### src/rtl/chacha_pkg.sv
// rtl/chacha_pkg.sv - shared widths and FSM state type for the ChaCha keystream controller
package chacha_pkg;

  localparam int KEY_WIDTH         = 256;
  localparam int NONCE_WIDTH       = 96;
  localparam int BLOCK_COUNT_WIDTH = 32;
  localparam int WIDTH             = 32;
  localparam int OUT_WIDTH         = 512;
  localparam int WORDS_PER_BLOCK   = 16;

  typedef enum logic [2:0] {
    ST_IDLE   = 3'd0,
    ST_ISSUE  = 3'd1,
    ST_WAIT   = 3'd2,
    ST_STREAM = 3'd3,
    ST_FIN    = 3'd4
  } ks_state_t;

endpackage

### src/rtl/chacha_ks_serializer.sv
// rtl/chacha_ks_serializer.sv - single-buffer block capture and word serializer with ready/valid output
module chacha_ks_serializer #(
  parameter int WIDTH     = chacha_pkg::WIDTH,
  parameter int OUT_WIDTH = chacha_pkg::OUT_WIDTH,
  parameter int NWORDS    = chacha_pkg::WORDS_PER_BLOCK
) (
  input  logic                 clk,
  input  logic                 resetn,
  input  logic                 load,
  input  logic [OUT_WIDTH-1:0] load_data,
  input  logic                 last_block,
  output logic                 ks_valid,
  input  logic                 ks_ready,
  output logic [WIDTH-1:0]     ks_data,
  output logic                 ks_last,
  output logic                 block_done
);

  localparam int IDX_W = $clog2(NWORDS);

  logic [OUT_WIDTH-1:0] blk_q;
  logic [IDX_W-1:0]     idx_q;
  logic                 valid_q;
  logic                 xfer;
  logic                 at_end;

  assign xfer       = valid_q && ks_ready;
  assign at_end     = (idx_q == IDX_W'(NWORDS - 1));
  assign block_done = xfer && at_end;

  // The buffer shifts toward the MSB, so the current word is always the top slice.
  assign ks_valid = valid_q;
  assign ks_data  = blk_q[OUT_WIDTH-1 -: WIDTH];
  assign ks_last  = valid_q && at_end && last_block;

  always_ff @(posedge clk or negedge resetn) begin
    if (!resetn) begin
      blk_q   <= '0;
      idx_q   <= '0;
      valid_q <= 1'b0;
    end else if (load) begin
      blk_q   <= load_data;
      idx_q   <= '0;
      valid_q <= 1'b1;
    end else if (xfer) begin
      blk_q <= blk_q << WIDTH;
      if (at_end) begin
        idx_q   <= '0;
        valid_q <= 1'b0;
      end else begin
        idx_q <= idx_q + IDX_W'(1);
      end
    end
  end

endmodule

### src/rtl/chacha_keystream_ctrl.sv
// rtl/chacha_keystream_ctrl.sv - ChaCha keystream command controller
// Requests one block-function result per block and streams it out as words.
module chacha_keystream_ctrl #(
  parameter int KEY_WIDTH         = chacha_pkg::KEY_WIDTH,
  parameter int NONCE_WIDTH       = chacha_pkg::NONCE_WIDTH,
  parameter int BLOCK_COUNT_WIDTH = chacha_pkg::BLOCK_COUNT_WIDTH,
  parameter int WIDTH             = chacha_pkg::WIDTH,
  parameter int OUT_WIDTH         = chacha_pkg::OUT_WIDTH,
  parameter int NBLK_WIDTH        = 16
) (
  input  logic                         clk,
  input  logic                         resetn,
  input  logic                         cmd_valid,
  output logic                         cmd_ready,
  input  logic [KEY_WIDTH-1:0]         cmd_key,
  input  logic [NONCE_WIDTH-1:0]       cmd_nonce,
  input  logic [BLOCK_COUNT_WIDTH-1:0] cmd_counter,
  input  logic [NBLK_WIDTH-1:0]        cmd_nblocks,
  output logic                         bf_start,
  output logic [KEY_WIDTH-1:0]         bf_key,
  output logic [NONCE_WIDTH-1:0]       bf_nonce,
  output logic [BLOCK_COUNT_WIDTH-1:0] bf_block_count,
  input  logic                         bf_ready,
  input  logic                         bf_valid,
  input  logic [OUT_WIDTH-1:0]         bf_out,
  output logic                         ks_valid,
  input  logic                         ks_ready,
  output logic [WIDTH-1:0]             ks_data,
  output logic                         ks_last,
  output logic                         busy,
  output logic                         done,
  output logic                         err
);

  import chacha_pkg::*;

  localparam int CW = BLOCK_COUNT_WIDTH + 1;

  ks_state_t                    state;
  logic [KEY_WIDTH-1:0]         key_q;
  logic [NONCE_WIDTH-1:0]       nonce_q;
  logic [BLOCK_COUNT_WIDTH-1:0] count_q;
  logic [NBLK_WIDTH-1:0]        remain_q;
  logic                         run_q;
  logic                         err_q;
  logic                         accept;
  logic                         load;
  logic                         blk_done;
  logic [CW-1:0]                last_cnt;
  logic                         overflow;

  // run_q keeps cmd_ready low through reset and raises it on the first edge after release.
  assign cmd_ready = (state == ST_IDLE) && run_q;
  assign accept    = cmd_valid && cmd_ready;
  assign busy      = (state != ST_IDLE);
  assign done      = (state == ST_FIN);
  assign err       = err_q;
  assign bf_start  = (state == ST_ISSUE) && bf_ready;
  assign load      = (state == ST_WAIT) && bf_valid;

  assign bf_key         = key_q;
  assign bf_nonce       = nonce_q;
  assign bf_block_count = count_q;

  // Counter of the final block, one bit wider so a wrap past the top shows up as overflow.
  assign last_cnt = {1'b0, cmd_counter} + CW'(cmd_nblocks) - CW'(1);
  assign overflow = (last_cnt > CW'({BLOCK_COUNT_WIDTH{1'b1}}));

  always_ff @(posedge clk or negedge resetn) begin
    if (!resetn) begin
      state    <= ST_IDLE;
      key_q    <= '0;
      nonce_q  <= '0;
      count_q  <= '0;
      remain_q <= '0;
      run_q    <= 1'b0;
      err_q    <= 1'b0;
    end else begin
      run_q <= 1'b1;
      err_q <= 1'b0;
      case (state)
        ST_IDLE: begin
          if (accept) begin
            key_q    <= cmd_key;
            nonce_q  <= cmd_nonce;
            count_q  <= cmd_counter;
            remain_q <= cmd_nblocks;
            if (cmd_nblocks == '0) begin
              state <= ST_FIN;
            end else if (overflow) begin
              err_q <= 1'b1;
            end else begin
              state <= ST_ISSUE;
            end
          end
        end
        ST_ISSUE: begin
          if (bf_ready) state <= ST_WAIT;
        end
        ST_WAIT: begin
          if (bf_valid) state <= ST_STREAM;
        end
        ST_STREAM: begin
          if (blk_done) begin
            if (remain_q != NBLK_WIDTH'(1)) begin
              remain_q <= remain_q - NBLK_WIDTH'(1);
              count_q  <= count_q + BLOCK_COUNT_WIDTH'(1);
              state    <= ST_ISSUE;
            end else begin
              state <= ST_FIN;
            end
          end
        end
        ST_FIN: begin
          state <= ST_IDLE;
        end
        default: begin
          state <= ST_IDLE;
        end
      endcase
    end
  end

  chacha_ks_serializer #(
    .WIDTH     (WIDTH),
    .OUT_WIDTH (OUT_WIDTH),
    .NWORDS    (OUT_WIDTH / WIDTH)
  ) u_ser (
    .clk        (clk),
    .resetn     (resetn),
    .load       (load),
    .load_data  (bf_out),
    .last_block (remain_q == NBLK_WIDTH'(1)),
    .ks_valid   (ks_valid),
    .ks_ready   (ks_ready),
    .ks_data    (ks_data),
    .ks_last    (ks_last),
    .block_done (blk_done)
  );

endmodule

### config.mk
export PLATFORM = asap7
export DESIGN_NAME = chacha_keystream_ctrl
export DESIGN_NICKNAME = d
export VERILOG_FILES = /design/src/rtl/chacha_pkg.sv /design/src/rtl/chacha_ks_serializer.sv /design/src/rtl/chacha_keystream_ctrl.sv
export SDC_FILE = /design/constraint.sdc
export NUM_CORES = 2
export LEC_CHECK = 0
export BUFFER_PORTS_ARGS = -buffer_cell BUFx2_ASAP7_75t_R
export CORE_AREA = 1 1 45.3 45.5
export CORNER = TC
export CTS_BUF_LIST = BUFx2_ASAP7_75t_R
export DETAILED_ROUTE_END_ITERATION = 10
export DIE_AREA = 0 0 46.3 46.5
export SYNTH_ARGS = -nofsm -noshare
export SYNTH_HDL_FRONTEND = slang
export SYNTH_SLANG_ARGS = --single-unit
### constraint.sdc
# times in ps, capacitances in fF
create_clock -name clk -period 1207 [get_ports clk]
set_input_delay 60.35 -clock clk [delete_from_list [all_inputs] [get_ports clk]]
set_output_delay 60.35 -clock clk [all_outputs]
set_load 3 [all_outputs]
==> impl_metrics.tcl <==
set metrics [dict create \
    final_max_slew_viol_count 0 \
    htree_levels 4 \
    numCtsBuffers 170 \
    hpwl_mm 16.20 \
    grt_pass1_wl_mm 33.66 \
    insertion_delay_ps 160 \
    cp_cell_sequence "AND3x1 > AND2x2 > NAND2x1 > BUFx6f > BUFx3 > BUFx6f > AO21x1 > BUFx2" \
    layout_min_cycle_time_ps 640.0 \
    cts_tree "done" \
    path_clk_slew_ps 28 \
    cap_violations 0 \
    critPathCaptureType "flip-flop" \
    first_pass_iters 5 \
    clkSinkCount 922 \
    yosysTopAreaCellShare_pct 52.32 \
    path_buf_inv 4 \
    coreArea_mm2 0.001958 \
    hold_path.class "input pin to flip-flop" \
    synth_warnings 1 \
    gp_congestion 0.6426 \
    num_rows 164 \
    antenna_left 0 \
    crit_family "buffers and inverters" \
    violations "negative hold slack" \
    maxSlewHeadroom_pct 0.3522 \
    dieHeight_um 46.50 \
    drcViolationCount 0 \
    peakVddDrop_mv 1.530 \
    cts_setup_buffers 0 \
    yosysMostFrequentCell "AO21x1" \
    nNetsFinal 11120 \
    worstMarginPinSlew_ps 318.9 \
    slowest_stage "DFFASRHQNx1" \
    die_area_mm2 0.002153 \
    postSynthAreaPerCell_um2 0.1376 \
    synthesis.area_um2 668.0 \
    root_buffer "BUFx2" \
    synth_ff_type "DFFASRHQNx1" \
    fmax_ghz 1.563 \
    crit_type "flip-flop to flip-flop" \
    nFillCells 9542 \
    synth_top_area_cell "DFFASRHQNx1" \
    setup.worst_path.start_class "flip-flop" \
    grt_max_degree 196 \
    track_usage_pct 12.56 \
    pwr_density_cell_mw_per_mm2 4883 \
    dp_cells 7153 \
    outcome "complete, but fails checks" \
    cp_max_fo 95 \
    wire_per_inst_um 2.380 \
    worstPathArrival_ps 773 \
    yosys-top-cells-count "AO21x1 (1406), INVx1 (925), DFFASRHQNx1 (922)" \
    fin_hold_ws_ps -33.64 \
    die_x_um 46.30 \
    grt_setup_unrepaired "false" \
    first_iter_violations 1937 \
    vias_per_cell 6.677 \
    worstPathRequired_ps 1341 \
    diodes 0 \
    setup_viol 0 \
    crit_path_max_incr_delay_ps 110 \
    port-buffer-count 1340 \
    cts_buffer_depth 3 \
    num_io_pins 1341 \
    cp_common_cell "BUFx6f" \
    drive_above_1_share_pct 57.00 \
    ys_types 33 \
    vias 71540 \
    final_cells 10720 \
    area_growth_pct 57.95 \
    syn_inst 4855 \
    synth_area_leaders "DFFASRHQNx1 (52%), AO21x1 (18%), OA211x2 (8.5%), INVx1 (6.1%), AND2x2 (4.8%)" \
    yosysSeqAreaShare_pct 52.32 \
    synth-seq-cells 922 \
    hold_viol 498 \
    grt_pass1_vias 55380 \
    clock_skew_ps 17.13 \
    leakage_nw 794.4 \
    setup_tns_ps 0 \
    start_util_pct 34.11 \
    fin_crit_sh_pct 53.02 \
    finalWirelength_mm 25.50 \
    overflow 0 \
    synth_async_sr_flop_share_pct 100.0 \
]
[flip-flops by register name, summed over array words and instances, names as in the netlist]
register,count
bf_block_count,32
bf_key,256
bf_nonce,96
err,1
remain_q,16
run_q,1
state,3
u_ser.blk_q,512
u_ser.idx_q,4
u_ser.ks_valid,1
[per-stage QoR]
stage                     util, %  power, mW  setup slack (ps)  cell area, um2
final                       53.88      5.153             567.0            1055
after global routing        53.88      5.325             577.7            1055
after CTS                   47.09      4.790             655.1           922.1
after detailed placement    40.51      3.886             669.5           793.4
after global placement      40.51      3.864             675.6           793.4
after floorplan                 -      3.416             781.1           708.4
[per-layer routing]
| layer | track usage [%] | vias to the layer above | part of all wire, % | wire [um] |
|---|---|---|---|---|
| M2 | 28.90 | 37790 | 31 | 8019 |
| M4 | 5.989 | 1095 | 17 | 4262 |
| M3 | 23.21 | 6782 | 47 | 11910 |
| M7 | 0 | - | 0.086 | 22 |
| M6 | 0 | 4 | 0.0039 | 1 |
| M1 | - | 25870 | - | - |
| M5 | 4.170 | 6 | 5.0 | 1282 |
[placed cells by master (no fill, tap or decap), drive strengths merged]
cell	n
BUF	4908
AO21	1406
INV	966
TIEHI	923
DFFASRHQN	922
OA211	486
AND2	363
AND3	61
OA21	35
OR3	34
OAI21	31
AOI22	26
AND4	17
OR2	16
NAND2	14
OR4	14
AOI21	13
OAI22	12
XNOR2	9
NOR2	9
AND5	8
OR5	8
OA22	5
AO32	4
XOR2	3
AOI211	2
OA33	2
AO22	2
NAND3	1
MAJ	1
OA222	1
AO211	1
CKINVDC	1
[worst paths after layout]
check                          startpoint          endpoint  slack (ps)  depth (start not counted)
hold / removal                 bf_out[41]   u_ser.blk_q[41]         -34                          5
setup / recovery                 state[2]       bf_key[183]         567                          8
setup reg to reg                 state[2]       bf_key[183]         567                          8
min in group asynchronous          resetn  u_ser.blk_q[374]          12                          6
hold reg to reg            u_ser.idx_q[3]    u_ser.idx_q[3]          73                          2
max in group asynchronous          resetn      bf_nonce[78]         837                          9
[timing repair]
action / 4_1_cts / 5_1_grt
hold buffers: 1488 / 1789
endpoints found under the hold margin: 1215 / 918
setup endpoints to repair: 0 / 0
[report_power, final]
part	leakage, nW	internal (mW)	switching (mW)
clock	18.7	0.203	0.355
combinational	613	1.59	1.31
sequential	163	1.53	0.160
[worst register-to-register path, stage by stage (launching register included)]
cell and delay (ps):
DFFASRHQNx1 110, AND3x1 42, AND2x2 27, NAND2x1 13, BUFx6f 51, BUFx3 91
BUFx6f 123, AO21x1 137, BUFx2 21
[logic make-up (layout without fill, tap and decap cells)]
logic type,Yosys count,count (layout),share of synthesized area [%]
other cells,1,923,0.006548
simple gates,545,545,7.285
flops,922,922,52.32
buf+inv,1348,5875,10.67
fa+ha+maj,1,1,0.01964
compound gates,2026,2026,29.41
xor+xnor,12,12,0.2881
[area by class of cell]
type	instances	area, um2	share of cell area (%)
flip-flops and latches	922	349.5	33.12
repair buffers	4671	345.5	32.74
multi-input cells	2584	247.2	23.42
inverters	925	40.50	3.839
tie cells	923	40.37	3.826
clock buffers	237	17.28	1.637
well taps	411	11.98	1.136
clock inverters	42	2.872	0.2722
(Power assumes the default switching activity.)
